===== src/rtl/alu_seq.sv =====
// -----------------------------------------------------------------------------
// alu_seq -- sequential 32-bit ALU with a valid/ready request and result
// handshake.
//
// Operations (ALUOp):
//   000 add  001 sub  010 and  011 or
//   100 logical right shift    101 arithmetic right shift
//   110/111 illegal, result 0
//
// Add/sub/and/or/illegal finish one cycle after acceptance. Shifts step one
// bit per cycle through CALC (B[4:0] cycles) and then land in DONE, so the
// result appears B[4:0]+1 cycles after acceptance. A zero shift amount skips
// CALC entirely.
//
// Build option:
//   ALU_SEQ_FAST_SHIFT_EN  when defined, shifts are done by a single-cycle
//                          barrel shifter and CALC is never entered. Results
//                          are identical; only the latency changes.
//
// Ports:
//   clk        rising-edge clock
//   reset      synchronous active-high reset; abandons any operation in flight
//   in_valid   request offered on A, B, ALUOp
//   in_ready   high only in IDLE
//   A, B       operands; B[4:0] is the shift amount, B[31:5] unused for shifts
//   ALUOp      operation select
//   out_valid  C holds a result (DONE)
//   out_ready  consumer takes the result
//   C          result, held stable in DONE and retained outside it
//   busy       high in CALC or DONE
// -----------------------------------------------------------------------------
module alu_seq (
    input  logic        clk,
    input  logic        reset,
    input  logic        in_valid,
    output logic        in_ready,
    input  logic [31:0] A,
    input  logic [31:0] B,
    input  logic [2:0]  ALUOp,
    output logic        out_valid,
    input  logic        out_ready,
    output logic [31:0] C,
    output logic        busy
);

    typedef enum logic [1:0] {
        IDLE = 2'd0,
        CALC = 2'd1,
        DONE = 2'd2
    } state_t;

    state_t      state_reg, state_next;
    logic [31:0] c_reg, c_next;

    logic [4:0]  sh_amt;
    logic [31:0] direct_result;

    assign sh_amt = B[4:0];

    // Result of everything that can be produced on the acceptance edge.
    always_comb begin
        direct_result = 32'd0;
        case (ALUOp)
            3'b000: direct_result = A + B;
            3'b001: direct_result = A - B;
            3'b010: direct_result = A & B;
            3'b011: direct_result = A | B;
`ifdef ALU_SEQ_FAST_SHIFT_EN
            3'b100: direct_result = A >> sh_amt;
            3'b101: direct_result = $unsigned($signed(A) >>> sh_amt);
`else
            // The iterative build only takes a shift straight to DONE when
            // the amount is zero, in which case the result is A itself.
            3'b100,
            3'b101: direct_result = A;
`endif
            default: direct_result = 32'd0;
        endcase
    end

`ifndef ALU_SEQ_FAST_SHIFT_EN
    // Latched operands for the iterative shifter. a_reg is shifted in place,
    // cnt_reg counts the remaining single-bit steps.
    logic [31:0] a_reg, a_next;
    logic [4:0]  cnt_reg, cnt_next;
    logic        arith_reg, arith_next;
    logic        is_shift;
    logic [31:0] a_step;

    assign is_shift = (ALUOp[2:1] == 2'b10);

    // One-bit right shift of the working operand.
    generate
        for (genvar gi = 0; gi < 31; gi++) begin : g_step
            assign a_step[gi] = a_reg[gi + 1];
        end
    endgenerate
    // Arithmetic fill repeats bit 31, which never changes while shifting
    // arithmetically, so it is always the latched A[31].
    assign a_step[31] = arith_reg ? a_reg[31] : 1'b0;
`endif

    // Next-state and datapath updates.
    always_comb begin
        state_next = state_reg;
        c_next     = c_reg;
`ifndef ALU_SEQ_FAST_SHIFT_EN
        a_next     = a_reg;
        cnt_next   = cnt_reg;
        arith_next = arith_reg;
`endif
        case (state_reg)
            IDLE: begin
                if (in_valid) begin
`ifndef ALU_SEQ_FAST_SHIFT_EN
                    a_next     = A;
                    cnt_next   = sh_amt;
                    arith_next = ALUOp[0];
                    if (is_shift && (sh_amt != 5'd0)) begin
                        state_next = CALC;
                    end else begin
                        state_next = DONE;
                        c_next     = direct_result;
                    end
`else
                    state_next = DONE;
                    c_next     = direct_result;
`endif
                end
            end
            CALC: begin
`ifndef ALU_SEQ_FAST_SHIFT_EN
                a_next   = a_step;
                cnt_next = cnt_reg - 5'd1;
                // The last step writes the result directly so DONE starts
                // with C already valid.
                if (cnt_reg == 5'd1) begin
                    state_next = DONE;
                    c_next     = a_step;
                end
`else
                state_next = IDLE;
`endif
            end
            DONE: begin
                if (out_ready) begin
                    state_next = IDLE;
                end
            end
            default: state_next = IDLE;
        endcase
    end

    // Handshake outputs decode directly from the state register.
    always_comb begin
        in_ready  = (state_reg == IDLE);
        out_valid = (state_reg == DONE);
        busy      = (state_reg != IDLE);
        C         = c_reg;
    end

    always_ff @(posedge clk) begin
        if (reset) begin
            state_reg <= IDLE;
            c_reg     <= 32'd0;
        end else begin
            state_reg <= state_next;
            c_reg     <= c_next;
        end
    end

`ifndef ALU_SEQ_FAST_SHIFT_EN
    always_ff @(posedge clk) begin
        if (reset) begin
            a_reg     <= 32'd0;
            cnt_reg   <= 5'd0;
            arith_reg <= 1'b0;
        end else begin
            a_reg     <= a_next;
            cnt_reg   <= cnt_next;
            arith_reg <= arith_next;
        end
    end
`endif

endmodule


===== config.mk =====
export PLATFORM = asap7
export DESIGN_NAME = alu_seq
export DESIGN_NICKNAME = d
export VERILOG_FILES = /design/src/rtl/alu_seq.sv
export SDC_FILE = /design/constraint.sdc
export NUM_CORES = 1
export LEC_CHECK = 0
export CAP_MARGIN = 10
export CORE_AREA = 1.5 1.5 19.6 19.8
export CORNER = TC
export CTS_CLUSTER_SIZE = 14
export DETAILED_ROUTE_END_ITERATION = 8
export DIE_AREA = 0 0 21.1 21.3
export DONT_BUFFER_PORTS = 1
export GPL_TIMING_DRIVEN = 0
export HOLD_SLACK_MARGIN = 5.0
export PLACE_DENSITY_LB_ADDON = 0.3
export SLEW_MARGIN = 20
export SYNTH_ARGS = -nofsm -noshare
export SYNTH_HDL_FRONTEND = slang
export SYNTH_SLANG_ARGS = --single-unit

===== constraint.sdc =====
# times in ps, capacitances in fF
create_clock -name clk -period 650 [get_ports clk]
set_clock_uncertainty 10 [all_clocks]
set_input_delay 32.5 -clock clk [delete_from_list [all_inputs] [get_ports clk]]
set_output_delay 32.5 -clock clk [all_outputs]
set_load 2 [all_outputs]

===== asap7_excerpts/config.mk =====
# Excerpt of asap7/config.mk
# The design's config.mk overrides what is set with ?=.
export DONT_USE_CELLS          = *x1p*_ASAP7* *xp*_ASAP7*
export DONT_USE_CELLS          += SDF* ICG*
export IO_PLACER_H             ?= M4
export IO_PLACER_V             ?= M5
export PLACE_DENSITY ?= 0.60
export MIN_ROUTING_LAYER       ?= M2
export MIN_CLK_ROUTING_LAYER   ?= M4
export MAX_ROUTING_LAYER       ?= M7

===== asap7_excerpts/tech.lef =====
# Excerpt of asap7/lef/asap7_tech_1x_201209.lef
LAYER M2
  TYPE ROUTING ;
  DIRECTION HORIZONTAL ;
  WIDTH 0.018 ;
  PITCH 0.045 0.036 ;
END M2
LAYER M3
  TYPE ROUTING ;
  DIRECTION VERTICAL ;
  PITCH 0.036 ;
  WIDTH 0.018 ;
END M3
LAYER M4
  TYPE ROUTING ;
  DIRECTION HORIZONTAL ;
  PITCH 0.048 ;
  WIDTH 0.024 ;
END M4
LAYER M5
  TYPE ROUTING ;
  DIRECTION VERTICAL ;
  PITCH 0.048 ;
  WIDTH 0.024 ;
END M5
LAYER M6
  TYPE ROUTING ;
  DIRECTION HORIZONTAL ;
  PITCH 0.064 ;
  WIDTH 0.032 ;
END M6
LAYER M7
  TYPE ROUTING ;
  DIRECTION VERTICAL ;
  PITCH 0.064 ;
  WIDTH 0.032 ;
  TYPE ROUTING ;
  DIRECTION VERTICAL ;
END M7
# Excerpt of asap7/lef/asap7sc7p5t_28_R_1x_220121a.lef
SITE asap7sc7p5t
  CLASS CORE ;
  SIZE 0.054 BY 0.270 ;
END asap7sc7p5t

===== asap7_excerpts/setRC.tcl =====
# Excerpt of asap7/setRC.tcl
# kohm/um and fF/um, for estimates until the routed wires are extracted.
set_layer_rc -layer M2 -resistance 4.62311E-02 -capacitance 1.84542E-01
set_layer_rc -layer M3 -resistance 3.63251E-02 -capacitance 1.53955E-01
set_layer_rc -layer M4 -resistance 2.03083E-02 -capacitance 1.89434E-01
set_layer_rc -layer M5 -resistance 1.93005E-02 -capacitance 1.71593E-01
set_layer_rc -layer M6 -resistance 1.18619E-02 -capacitance 1.76146E-01
set_layer_rc -layer M7 -resistance 1.25311E-02 -capacitance 1.47030E-01
set_wire_rc -signal -resistance 3.23151E-02 -capacitance 1.73323E-01
set_wire_rc -clock -resistance 5.13971E-02 -capacitance 1.44549E-01

===== asap7_excerpts/cells.lib =====
/* An excerpt, not the whole library; the values are those that the flow read. It holds, for a
   selection of cell families, the type with the most total area after synthesis of run 1. Some
   cells of the worst setup path after synthesis of run 1 are included. Delay tables are given for
   some arcs of that path. The other tables are samples, cut to their first index points. All files
   have the units and conditions of the first. Everything else is left out. */
/* asap7/lib/NLDM/asap7sc7p5t_AO_RVT_TT_nldm_211120.lib.gz */
library (asap7sc7p5t_AO_RVT_TT_nldm_211120) {
  delay_model : table_lookup;
  capacitive_load_unit (1,ff);
  leakage_power_unit : "1pW";
  time_unit : "1ps";
  voltage_unit : "1V";
  nom_temperature : 25;
  nom_voltage : 0.7;
  operating_conditions (PVT_0P7V_25C) {
    process : 1;
    temperature : 25;
    voltage : 0.7;
  }
  cell (AO21x1_ASAP7_75t_R) {
    area : 0.08748;
    leakage_power () {
      value : 121.333;
    }
    pin (Y) {
      direction : output;
      function : "(A1 * A2) + (B)";
    }
    pin (A1) {
      direction : input;
      capacitance : 0.556025;
    }
    pin (A2) {
      direction : input;
      capacitance : 0.57002;
    }
    pin (B) {
      direction : input;
      capacitance : 0.570737;
    }
  }
}
/* asap7/lib/NLDM/asap7sc7p5t_OA_RVT_TT_nldm_211120.lib.gz */
library (asap7sc7p5t_OA_RVT_TT_nldm_211120) {
  cell (OA211x2_ASAP7_75t_R) {
    area : 0.11664;
    leakage_power () {
      value : 158.446;
    }
    pin (Y) {
      direction : output;
      function : "(A1 * B * C) + (A2 * B * C)";
    }
    pin (A1) {
      direction : input;
      capacitance : 0.488092;
    }
    pin (A2) {
      direction : input;
      capacitance : 0.516908;
    }
    pin (B) {
      direction : input;
      capacitance : 0.393812;
    }
    pin (C) {
      direction : input;
      capacitance : 0.404454;
    }
  }
}
/* asap7/lib/NLDM/asap7sc7p5t_SEQ_RVT_TT_nldm_220123.lib */
library (asap7sc7p5t_SEQ_RVT_TT_nldm_220123) {
  power_lut_template (passive_power_template_7x1) {
    variable_1 : input_transition_time;
  }
  cell (DFFHQNx1_ASAP7_75t_R) {
    area : 0.2916;
    leakage_power () {
      value : 229.737;
    }
    pin (QN) {
      direction : output;
      function : "IQN";
    }
    pin (CLK) {
      direction : input;
      capacitance : 0.474736;
      internal_power () {
        when : "(!D * !QN)";
        fall_power (passive_power_template_7x1) {
          index_1 ("5, 10");
          values ( \
            "0.573837, 0.570405" \
          );
        }
      }
    }
    pin (D) {
      direction : input;
      capacitance : 0.558822;
    }
    ff (IQN,IQNN) {
      clocked_on : "CLK";
      next_state : "!D";
    }
  }
}
/* asap7/lib/NLDM/asap7sc7p5t_SIMPLE_RVT_TT_nldm_211120.lib.gz */
library (asap7sc7p5t_SIMPLE_RVT_TT_nldm_211120) {
  lu_table_template (delay_template_7x7_x1) {
    variable_1 : input_net_transition;
    variable_2 : total_output_net_capacitance;
  }
  cell (AND2x2_ASAP7_75t_R) {
    area : 0.08748;
    pin (Y) {
      direction : output;
      function : "(A * B)";
      timing () {
        related_pin : "B";
        timing_sense : positive_unate;
        timing_type : combinational;
        cell_fall (delay_template_7x7_x1) {
          index_1 ("5, 10, 20, 40, 80, 160, 320");
          index_2 ("1.44, 2.88, 5.76, 11.52, 23.04, 46.08, 92.16");
          values ( \
            "19.0076, 22.1021, 27.4, 37.0981, 55.9564, 93.4625, 168.359", \
            "20.6979, 23.8095, 29.1045, 38.8141, 57.6798, 95.1968, 170.106", \
            "24.3725, 27.4639, 32.7735, 42.4365, 61.305, 98.8263, 173.737", \
            "30.8326, 34.0313, 39.3245, 49.0644, 67.8802, 105.382, 180.273", \
            "39.9316, 43.3393, 48.9381, 58.8166, 77.7734, 115.191, 190.062", \
            "52.7046, 56.5145, 62.5248, 72.6568, 91.5942, 129.17, 203.843", \
            "70.514, 74.9035, 81.5415, 92.181, 111.274, 148.692, 223.792" \
          );
        }
      }
    }
    pin (A) {
      direction : input;
      capacitance : 0.483326;
    }
    pin (B) {
      direction : input;
      capacitance : 0.526322;
    }
  }
  cell (OR5x1_ASAP7_75t_R) {
    area : 0.11664;
    pin (Y) {
      direction : output;
      function : "(A) + (B) + (C) + (D) + (E)";
      timing () {
        related_pin : "B";
        timing_sense : positive_unate;
        timing_type : combinational;
        cell_fall (delay_template_7x7_x1) {
          index_1 ("5, 10, 20, 40, 80, 160, 320");
          index_2 ("0.72, 1.44, 2.88, 5.76, 11.52, 23.04, 46.08");
          values ( \
            "40.2912, 44.8073, 52.0783, 63.9474, 84.4972, 122.653, 197.505", \
            "41.3453, 45.8883, 53.1285, 65.0112, 85.5596, 123.711, 198.561", \
            "43.4673, 48.015, 55.2629, 67.1346, 87.6673, 125.863, 200.691", \
            "47.8563, 52.3407, 59.5825, 71.4489, 92.0036, 130.148, 205.004", \
            "55.5851, 60.2643, 67.7799, 79.8665, 100.514, 138.732, 213.563", \
            "67.1004, 71.9537, 79.4567, 91.8224, 112.855, 151.625, 226.544", \
            "84.306, 89.5504, 97.5761, 110.228, 131.456, 170.203, 245.729" \
          );
        }
      }
    }
    pin (A) {
      direction : input;
      capacitance : 0.516661;
    }
    pin (B) {
      direction : input;
      capacitance : 0.469667;
    }
    pin (C) {
      direction : input;
      capacitance : 0.468006;
    }
    pin (D) {
      direction : input;
      capacitance : 0.468636;
    }
    pin (E) {
      direction : input;
      capacitance : 0.505944;
    }
  }
  cell (XNOR2x2_ASAP7_75t_R) {
    area : 0.16038;
    leakage_power () {
      value : 236.537;
    }
    pin (Y) {
      direction : output;
      function : "(A * B) + (!A * !B)";
    }
    pin (A) {
      direction : input;
      capacitance : 0.972655;
    }
    pin (B) {
      direction : input;
      capacitance : 0.940348;
    }
  }
}

=== After elaboration in Yosys (flattened, before gate mapping) ===
Cells that the tools add are included.

* Register bits: 72
* Bits of input ports: 71
* Output and inout bits: 35
* Logic and storage cells: 49

* Add/subtract/negate cells: 3
* Eq/ne operators: 13
* Multiplexer cells: 15
* Bitwise gates (word level): 2
* Reduce and logical (&&, ||, !) cells: 11

{| class="wikitable"
|+ Operators by type and width
! cell !! count
|-
| one-hot mux 32 bit (5 select lines) || 1
|-
| two-way mux 32 bit || 4
|-
| one-hot mux 32 bit (2 select lines) || 2
|-
| adder 32 bit || 1
|-
| AND 32 bit || 1
|-
| bitwise OR 32 bit || 1
|-
| subtractor 32 bit || 1
|-
| one-hot mux 5 bit (2 select lines) || 1
|-
| two-way mux 2 bit || 4
|-
| equality test 3 x 2 -> 1 bit, second input constant || 2
|-
| equality test 3 bit, second input constant || 2
|-
| inequality test 2 bit, second input constant || 3
|-
| one-hot mux 2 bit (3 select lines) || 1
|-
| equality test 5 x 1 -> 1 bit, second input constant || 1
|-
| two-way mux 5 bit || 1
|-
| nonzero test 5 bit || 1
|-
| subtractor 5 x 1 -> 5 bit, second input constant || 1
|-
| equality test 2 bit, second input constant || 2
|-
| AND reduction 2 bit || 2
|-
| AND reduction 4 bit || 1
|-
| nonzero test 2 bit || 2
|-
| equality test 3 x 1 -> 1 bit, second input constant || 1
|-
| logical NOT 3 bit || 1
|-
| AND reduction 3 bit || 1
|-
| other kinds (6) || 6
|}

=== Logic depth before layout (Yosys ltp) ===
Gate-level depths: netlist of run 1.

* Depth in word-level cells: 6
* Mapped depth: 16
* Gate-level depth less buffers: 14

=== Least setup slack after synthesis of run 1 ===
No wires, ideal clock.

* Kind: input port to flip-flop
* Start: input B[3]
* End: register c_reg[31] (netlist: C[31])
* Setup time: 19.8 ps
* Arrival: 481.3 ps
* Required time: 620.2 ps
* Slack: 139.0 ps
* Cell stages on the path: 14
* Buffers on the path: 3
* Cell sequence: BUFx3 OR5x1 BUFx3 OR4x2 BUFx6f OA211x2 OR4x1 AND2x2 AO22x2 AO221x2 AO221x1 AO21x1 NOR3x1 OA31x2

* Cells in the longest elaborated chain, start to end: 5

{| class="wikitable"
|+ Ends and longest elaborated chain
! element !! line !! RTL
|-
| start, declared || 38 || <nowiki>input logic [31:0] B,</nowiki>
|-
| subtractor 32 bit or adder 32 bit (tied branches) || 65, 64 ||
|-
| one-hot mux 32 bit (5 select lines) || 63 || <nowiki>case (ALUOp)</nowiki>
|-
| two-way mux 32 bit || 119 || <nowiki>if (is_shift && (sh_amt != 5'd0)) begin</nowiki>
|-
| two-way mux 32 bit || 114 || <nowiki>if (in_valid) begin</nowiki>
|-
| one-hot mux 32 bit (2 select lines) || 112 || <nowiki>case (state_reg)</nowiki>
|-
| end signal, assigned || 168 || <nowiki>c_reg <= c_next;</nowiki>
|-
| end, declared || 53 || <nowiki>logic [31:0] c_reg, c_next;</nowiki>
|}

Several ways; a longest one is shown, not always the timed one. The select of a mux whose other input is x is not followed.
A chain may end at the register's enable or synchronous reset.

=== Worst setup path after layout of run 1 ===
Ends and elaborated chain as after synthesis.

=== The excerpt's cells in the synthesized netlist of run 1 ===
{| class="wikitable"
|+ Instances and area
! cell !! count !! area of all instances (sq um)
|-
| DFFHQNx1 || 71 || 20.704
|-
| AO21x1 || 108 || 9.448
|-
| OA211x2 || 76 || 8.865
|-
| XNOR2x2 || 45 || 7.217
|-
| AND2x2 || 71 || 6.211
|-
| OR5x1 || 8 || 0.933
|-
| types not in the excerpt (41) || 729 || 75.889
|-
| total || 1108 || 129.266
|}

=== Slew, load and delay along the worst setup path after synthesis of run 1 ===
No wires, ideal clock.

* Kind: input port to flip-flop
* Arrival at the input port: 32.5 ps

{| class="wikitable"
|+ Arc by arc
! cell !! arc !! transitions !! slew at the input (ps) !! fanout !! output load (fF) !! cell delay (ps) !! output arrival (ps)
|-
| BUFx3 || A to Y || fall to fall || 0.0 || 8 || 6.79 || 22.1 || 54.6
|-
| OR5x1 || B to Y || fall to fall || 19.7 || 1 || 0.63 || 42.8 || 97.4
|-
| BUFx3 || A to Y || fall to fall || 15.5 || 9 || 5.51 || 26.0 || 123.5
|-
| OR4x2 || A to Y || fall to fall || 17.0 || 5 || 3.82 || 50.1 || 173.6
|-
| BUFx6f || A to Y || fall to fall || 25.9 || 10 || 5.92 || 25.4 || 199.0
|-
| OA211x2 || C to Y || fall to fall || 11.8 || 1 || 0.55 || 36.8 || 235.7
|-
| OR4x1 || B to Y || fall to fall || 12.5 || 4 || 2.10 || 43.0 || 278.8
|-
| AND2x2 || B to Y || fall to fall || 23.6 || 5 || 2.54 || 27.9 || 306.7
|-
| AO22x2 || B1 to Y || fall to fall || 13.8 || 3 || 1.98 || 30.1 || 336.7
|-
| AO221x2 || B2 to Y || fall to fall || 13.5 || 5 || 3.77 || 42.5 || 379.2
|-
| AO221x1 || B2 to Y || fall to fall || 22.6 || 1 || 0.57 || 31.6 || 410.8
|-
| AO21x1 || B to Y || fall to fall || 11.3 || 2 || 1.82 || 26.8 || 437.6
|-
| NOR3x1 || B to Y || fall to rise || 16.9 || 1 || 1.06 || 15.9 || 453.5
|-
| OA31x2 || A3 to Y || rise to rise || 22.4 || 1 || 0.56 || 27.7 || 481.3
|}

* Arrival: 481.3 ps
* Required time: 620.2 ps
* Slack: 139.0 ps

==> flow_metrics.env, run 1 <==
export IMPL_status="finished, final reports clean"
export IMPL_finalCriticalPeriod_ps=508
export IMPL_core_area_um2=326
export IMPL_min_period_over_period_pct=78.1
export IMPL_critPathLaunchType="input pin"
export IMPL_yosysSeqAreaShare_pct=16.0
export IMPL_postRouteWirelength_um=3950
export IMPL_leakagePower_nw=105
export IMPL_clk_insertion_delay_late_ps=65
export IMPL_post_cts_resized=0
export IMPL_max_vdd_ir_drop_mv=1.36
export IMPL_cts_hold_buf=19
export IMPL_mostFrequentLayoutCells="BUFx2 (117), AO21x1 (108), INVx1 (105)"
export IMPL_avgSynthCellArea_um2=0.117
export IMPL_grt_max_degree=13
export IMPL_ys_types=47
export IMPL_post_cts_setup_buffers=0
export IMPL_avgRoutedWirePerCell_um=3.09
export IMPL_final_util_pct=42.0
export IMPL_synth_top_area_share_pct=16.0
export IMPL_setup_ws_ps=142
export IMPL_portBuffers=0
export IMPL_cts_inserted_buffers=9
export IMPL_cts_root_buf="BUFx4"
export IMPL_num_vias=11081
export IMPL_clockBufferDepth=2
export IMPL_drv_cap=0
export IMPL_slew_violations=0
export IMPL_final_nets=1213
export IMPL_hold_class="input pin to flip-flop"
export IMPL_firstDrtPassIters=5
export IMPL_drtIter0Drc=239
export IMPL_htree_levels=3
export IMPL_stdcell_area_um2=137
export IMPL_route_detailed_drc=0
export IMPL_synth_top_cells_by_area="DFFHQNx1 (16%), AO21x1 (7.3%), OA211x2 (6.9%), XNOR2x2 (5.6%), BUFx2 (5.4%)"
export IMPL_ys_ff_latch=71
export IMPL_synth_async_reset_ratio_pct=0
export IMPL_diodes=0
export IMPL_worst_path_max_fanout=10
export IMPL_hold_viol_final=0
export IMPL_setup_violations=0
export IMPL_grt_pass1_wl_um=5710
export IMPL_area_growth_pct=6.03
export IMPL_rows=67
export IMPL_fmaxAchievable_mhz=1970
export IMPL_yosys_area_top_type="DFFHQNx1"
export IMPL_initial_core_util_pct=39.6
export IMPL_postRouteAntennaNets=0
export IMPL_worstMarginPinSlew_ps=81.0
export IMPL_grt_usage_pct=10.1
export IMPL_end_kind="flip-flop"
export IMPL_place_ws_ps=92.0
export IMPL_io_pins=106
export IMPL_synthFlopType="DFFHQNx1"
export IMPL_gp_congestion=0.591
export IMPL_overflow=0
export IMPL_yosys_warnings=1
export IMPL_drive_gt1_share_pct=43.9
export IMPL_cp_data_required_time_ps=692
export IMPL_path_class="input pin to flip-flop"
export IMPL_synthCells=1108
export IMPL_syn_cell_area_um2=129
export IMPL_arrival_ps=550
export IMPL_final_common_cell="BUFx2"
export IMPL_grt_pass1_vias=9598
export IMPL_place_area_um2=133
export IMPL_die_area_um2=449
export IMPL_largest_reg_flops=32
export IMPL_fp_dieH_um=21.3
export IMPL_via_per_inst=8.66
export IMPL_dpl_hpwl_um=3170
export IMPL_rsz0062_at_grt="false"
export IMPL_cts_tree="done"
export IMPL_powerDensity_nw_per_um2=3880
export IMPL_die_w_um=21.1
export IMPL_finalPower_uw=532
export IMPL_relSlewSlack_pct=74.7
export IMPL_setup_tns_ps=0
export IMPL_clk_pin_slew_ps=25
export IMPL_clock_sinks=71
export IMPL_synth_net_count=1180
==> layer usage <==
metal / global-route usage, % / vias up / routed length, um
M7: 0 / - / 0
M3: 20.1 / 759 / 1850
M4: 2.60 / 91 / 408
M1: - / 4127 / -
M2: 23.6 / 6104 / 1530
M6: 0 / 0 / 0
M5: 2.81 / 0 / 159
==> through the flow <==
| stage | cells | hold WS (ps) |
|---|---|---|
| 2_1_floorplan | 1108 | 40.0 |
| 3_3_place_gp | 1242 | 43.1 |
| 3_5_place_dp | 1242 | 43.2 |
| 4_1_cts | 1276 | 6.10 |
| 5_1_grt | 1279 | 5.33 |
| 6_report | 1279 | 6.32 |
==> critical path: stages <==
cell	delay, ps
BUFx2	15
BUFx3	26
OR5x1	46
BUFx3	27
OR4x2	55
BUFx6f	29
OA211x2	39
OR4x1	48
AND2x2	32
AO22x2	34
AO221x2	47
AO221x1	34
AO21x1	28
NOR3x1	17
OA31x2	29
==> power by group <==
| part | total, mW | internal (mW) | switching, mW |
|---|---|---|---|
| Combinational | 0.256 | 0.124 | 0.132 |
| Sequential | 0.159 | 0.150 | 0.00942 |
| Clock | 0.116 | 0.0662 | 0.0499 |
| Total | 0.532 | 0.340 | 0.191 |
==> cells in the mapped netlist (16+ instances only) <==
master and count:
AO21x1 108, AO221x1 26, AO22x1 17, AND4x1 19
AND2x2 71, OR4x1 23, OR3x1 36, OA21x2 33
MAJx2 45, AO32x1 18, DFFHQNx1 71, NOR2x1 28
XOR2x2 25, AOI211x1 31, INVx1 105, OAI21x1 16
NAND2x1 43, AND3x1 43, OR2x2 27, OA211x2 76
BUFx2 95, AOI21x1 19, XNOR2x2 45
==> worst paths after layout <==
kind | start | endpoint | cells after the start | slack [ps]
setup / recovery | B[3] | C[31] | 15 | 142
hold / removal | A[2] | a_reg[2] | 3 | 6
setup reg to reg | state_reg[1] | C[30] | 10 | 264
hold reg to reg | a_reg[6] | a_reg[6] | 1 | 50
==> cell type report <==
cell class,count,area [um2]
Timing Repair Buffer,22,1.60
Clock buffer,13,2.11
Tap cell,134,3.91
Fill cell,1672,189
Buffer,102,7.77
Sequential cell,71,20.7
Multi-Input combinational cell,830,96.2
Clock inverter,2,0.175
Inverter,105,4.59
==> cells by family after synthesis <==
family	after synthesis	synth area share [%]
compound gates	392	37.5
xor+xnor	71	8.82
fa+ha+maj	46	4.73
buf+inv	207	9.56
flops	71	16.0
simple gates	321	23.3
Note: power is estimated with default switching activity, not from simulation.
==> run 2: changes to the inputs <==
Clock period 650 ps to 470 ps, I/O delays scaled along.
==> run 2 against run 1 <==
Compared with the run above:
- die area unchanged
- clock power up 41%
- worst hold slack better by 2.6 ps
- critical endpoint unchanged
- largest cell class unchanged
- largest power group unchanged
==> flow_metrics.env, run 2 (synthesis results as in run 1) <==
export IMPL_grt_pass1_vias=9547
export IMPL_overflow=0
export IMPL_cts_root_buf="BUFx4"
export IMPL_stdcell_area_um2=139
export IMPL_min_period_over_period_pct=97.9
export IMPL_num_vias=11164
export IMPL_cts_tree="done"
export IMPL_clk_pin_slew_ps=24
export IMPL_status="finished, final reports clean"
export IMPL_arrival_ps=501
export IMPL_clk_insertion_delay_late_ps=64
export IMPL_slew_violations=0
export IMPL_critPathLaunchType="input pin"
export IMPL_wl_m2_um=1550
export IMPL_gp_congestion=0.591
export IMPL_fp_dieH_um=21.3
export IMPL_firstDrtPassIters=4
export IMPL_grt_max_degree=13
export IMPL_avgRoutedWirePerCell_um=3.06
export IMPL_grt_usage_pct=10.1
export IMPL_path_class="input pin to flip-flop"
export IMPL_diodes=0
export IMPL_clock_sinks=71
export IMPL_wl_m4_um=401
export IMPL_rows=67
export IMPL_final_common_cell="BUFx2"
export IMPL_fmaxAchievable_mhz=2170
export IMPL_powerDensity_nw_per_um2=5350
export IMPL_final_nets=1226
export IMPL_via_per_inst=8.63
export IMPL_drive_gt1_share_pct=45.0
export IMPL_postRouteWirelength_um=3960
export IMPL_mostFrequentLayoutCells="BUFx2 (125), AO21x1 (106), INVx1 (105)"
export IMPL_place_area_um2=134
export IMPL_drv_cap=0
export IMPL_worstMarginPinSlew_ps=86.2
export IMPL_clockBufferDepth=2
export IMPL_end_kind="flip-flop"
export IMPL_relSlewSlack_pct=73.1
export IMPL_cts_inserted_buffers=9
export IMPL_dpl_hpwl_um=3180
export IMPL_finalCriticalPeriod_ps=460
export IMPL_hold_class="input pin to flip-flop"
export IMPL_setup_violations=0
export IMPL_io_pins=106
export IMPL_largest_reg_flops=32
export IMPL_nFillCells=1737
export IMPL_hold_viol_final=0
export IMPL_htree_levels=3
export IMPL_max_vdd_ir_drop_mv=1.56
export IMPL_die_area_um2=449
export IMPL_drtIter0Drc=280
export IMPL_cp_data_required_time_ps=511
export IMPL_rsz0062_at_grt="false"
export IMPL_core_area_um2=326
export IMPL_portBuffers=0
export IMPL_wl_m3_um=1870
export IMPL_area_growth_pct=7.52
export IMPL_initial_core_util_pct=39.6
export IMPL_die_w_um=21.1
export IMPL_worst_path_max_fanout=10
export IMPL_finalPower_uw=744
export IMPL_postRouteAntennaNets=0
export IMPL_leakagePower_nw=108
export IMPL_hold_ws_ps=8.96
export IMPL_route_detailed_drc=0
export IMPL_grt_pass1_wl_um=5700
-- run 2: through the flow --
step                std cells  worst slack (ps)  TNS, ps  util (%)
floorplan                1108             -29.8    -82.5         -
global placement         1242             -68.9     -644      41.1
detailed placement       1242             -68.8     -644      41.1
CTS                      1291              2.58        0      42.5
global route             1293             0.277        0      42.6
finish                   1293              9.73        0      42.6
-- run 2: per-layer routing --
metal	vias up	share of wire (%)	GRT usage, %
M7	-	0	0
M6	0	0	0
M5	0	3.6	2.57
M4	93	10	2.58
M3	735	47	20.3
M2	6182	39	23.5
M1	4154	-	-
-- run 2: worst paths after layout --
kind / start / endpoint / slack [ps] / depth (start not counted)
max: B[4] / C[31] / 10 / 14
min: A[31] / a_reg[31] / 9 / 5
max reg2reg: state_reg[1] / C[30] / 80 / 10
min reg2reg: a_reg[11] / a_reg[11] / 50 / 1
-- run 2: power breakdown --
part / leakage, nW / switching (mW) / internal, mW
sequential: 16.0 / 0.0130 / 0.207
combinational: 88.8 / 0.183 / 0.176
clock: 3.28 / 0.0677 / 0.0961
-- run 2: final cells by class --
class / instances / area [um2] / area share (%)
Buffer: 102 / 8.40 / 6.04
Clock buffer: 15 / 2.29 / 1.65
Clock inverter: 1 / 0.102 / 0.0734
Inverter: 105 / 4.59 / 3.30
Multi-Input combinational cell: 830 / 96.4 / 69.4
Sequential cell: 71 / 20.7 / 14.9
Tap cell: 134 / 3.91 / 2.81
Timing Repair Buffer: 35 / 2.58 / 1.86
-- run 2: critical path, cell delays in order --
cell and delay, ps:
BUFx12f 15, OR5x1 47, BUFx3 27, OR4x2 55, BUFx6f 29, OA211x2 36
OR4x1 44, AND2x2 32, AO22x2 32, AO221x2 45, AO221x1 33, AO21x1 28
NOR3x1 17, OA31x2 30
-- run 2: repair_timing --
action,4_1_cts,5_1_grt
endpoints found under the setup margin,0,4
gates resized for setup,0,0
setup buffers,0,2
hold buffers,33,0
endpoints found under the hold margin,28,0
==> run 3: changes to the inputs <==
Settings changed: CTS_BUF_LIST from default to BUFx16f_ASAP7_75t_R.
==> run 3 against run 2 <==
Compared with the run above:
- the flow now finishes with violations (negative setup slack)
- clock power rose by 41%
- sequential cell count did not move
- core utilization rose by 0.65 points
- critical endpoint is now C[25]
- largest cell class unchanged
==> flow_metrics.env, run 3 (synthesis results as in run 1) <==
export IMPL_status="finished, violations left"
export IMPL_violations="negative setup slack"
export IMPL_max_vdd_ir_drop_mv=2.99
export IMPL_clk_insertion_delay_late_ps=49
export IMPL_dpl_hpwl_um=3180
export IMPL_area_growth_pct=9.17
export IMPL_slowest_delay_ps=58
export IMPL_largest_reg_flops=32
export IMPL_io_pins=106
export IMPL_fp_dieH_um=21.3
export IMPL_final_nets=1227
export IMPL_critical_path_cell_chain="BUFx12f, OR5x1, BUFx6f, OR4x2, BUFx6f, OA211x2, OR4x1, AND2x2, AND5x1, AO32x1, OA31x2, OA211x2, OR4x1, AND3x2"
export IMPL_num_vias=11182
export IMPL_clockPowerShare_pct=28.3
export IMPL_firstDrtPassIters=4
export IMPL_sw_frac_of_total_pct=34.1
export IMPL_cp_slowest_cell="OR4x2"
export IMPL_hold_ws_ps=9.09
export IMPL_slew_violations=0
export IMPL_clockBufferDepth=2
export IMPL_switching_power_uw=280
export IMPL_finalCriticalPeriod_ps=476
export IMPL_core_area_um2=326
export IMPL_rsz0062_at_grt="true"
export IMPL_htree_levels=3
export IMPL_postRouteWirelength_um=3960
export IMPL_min_period_over_period_pct=101
export IMPL_relSlewSlack_pct=73.8
export IMPL_die_area_um2=449
export IMPL_worst_path_max_fanout=8
export IMPL_die_w_um=21.1
export IMPL_overflow=0
export IMPL_portBuffers=0
export IMPL_rows=67
export IMPL_setup_violations=2
export IMPL_cts_inserted_buffers=9
export IMPL_path_class="input pin to flip-flop"
export IMPL_clock_sinks=71
export IMPL_diodes=0
export IMPL_worstMarginPinSlew_ps=83.7
export IMPL_powerDensity_nw_per_um2=5820
export IMPL_critPathLaunchType="input pin"
export IMPL_stdcell_area_um2=141
export IMPL_drtIter0Drc=275
export IMPL_p_int_uw=541
export IMPL_cts_root_buf="BUFx16f"
export IMPL_arrival_ps=507
export IMPL_gp_congestion=0.591
export IMPL_grt_pass1_wl_um=5650
export IMPL_cp_data_required_time_ps=501
export IMPL_place_area_um2=134
export IMPL_grt_max_degree=13
export IMPL_grt_pass1_vias=9467
export IMPL_initial_core_util_pct=39.6
export IMPL_power_frac_comb_pct=44.5
export IMPL_fmaxAchievable_mhz=2100
export IMPL_mostFrequentLayoutCells="INVx1 (105), AO21x1 (105), BUFx2 (103)"
export IMPL_cts_tree="done"
export IMPL_avgRoutedWirePerCell_um=3.06
export IMPL_via_per_inst=8.64
export IMPL_pwr_share_seq_pct=27.2
export IMPL_hold_class="input pin to flip-flop"
export IMPL_leakagePower_nw=113
export IMPL_route_detailed_drc=0
export IMPL_postRouteAntennaNets=0
export IMPL_grt_usage_pct=10.0
export IMPL_drv_cap=0
export IMPL_setup_ws_ps=-6.04
export IMPL_clk_pin_slew_ps=11
export IMPL_end_kind="flip-flop"
export IMPL_hold_viol_final=0
export IMPL_drive_gt1_share_pct=45.3
run 3: changes by cell type in the layout (fill, tap and decap cells not counted), sizes merged:
cell / before / now
INV: 106 / 111
BUF: 152 / 148
run 3: layer usage:
metal | global-route usage, % | wire, um | vias to the layer above
M2 | 23.2 | 1550 | 6179
M6 | 0 | 0 | 0
M7 | 0 | 0 | -
M4 | 2.74 | 401 | 92
M5 | 2.63 | 145 | 0
M1 | - | - | 4157
M3 | 20.0 | 1860 | 754
run 3: cell type report:
class	instances	area (um2)
fillers	1749	185
multi-input cells	830	96.5
flip-flops and latches	71	20.7
plain buffers	102	8.72
inverters	105	4.59
well taps	134	3.91
clock buffers	10	3.21
repair buffers	36	3.13
clock inverters	6	0.394
run 3: critical path, delay by kind of cell:
family	cells	cell delay (ps)
AOI/OAI and AO/OA	4	139
buffers and inverters	3	64
and+or+nand+nor	7	273
run 3: worst paths after layout:
kind         slack, ps    startpoint  cells after the start   endpoint
max                 -6          B[2]                     14      C[25]
max reg2reg         86  state_reg[1]                     10      C[30]
min reg2reg         51     a_reg[11]                      1  a_reg[11]
min                  9         A[22]                      2      C[22]
run 3: metrics by stage:
step	std cells	TNS (ps)	power, mW	util [%]	setup slack [ps]
after global placement	1242	-644	0.576	41.1	-68.9
after CTS	1271	0	0.808	42.5	1.80
after detailed placement	1242	-644	0.578	41.1	-68.8
after global routing	1294	-33.7	0.842	43.3	-8.66
after floorplan	1108	-82.5	0.533	-	-29.8
final	1294	-10.1	0.821	43.3	-6.04
run 3: power groups by stage:
stage          logic (mW)  clock network, mW  registers (mW)
2_1_floorplan       0.307                  0           0.226
3_3_place_gp        0.348                  0           0.228
3_5_place_dp        0.350                  0           0.228
4_1_cts             0.353              0.232           0.224
5_1_grt             0.379              0.239           0.224
6_report            0.365              0.232           0.224
run 3: repair_timing:
item / CTS / global route
setup buffers: 2 / 22
gates resized for setup: 2 / 7
setup endpoints to repair: 5 / 6
hold endpoints to repair: 10 / 0
pin swaps: 2 / 26
hold buffers: 11 / 0
cloned: 0 / 1
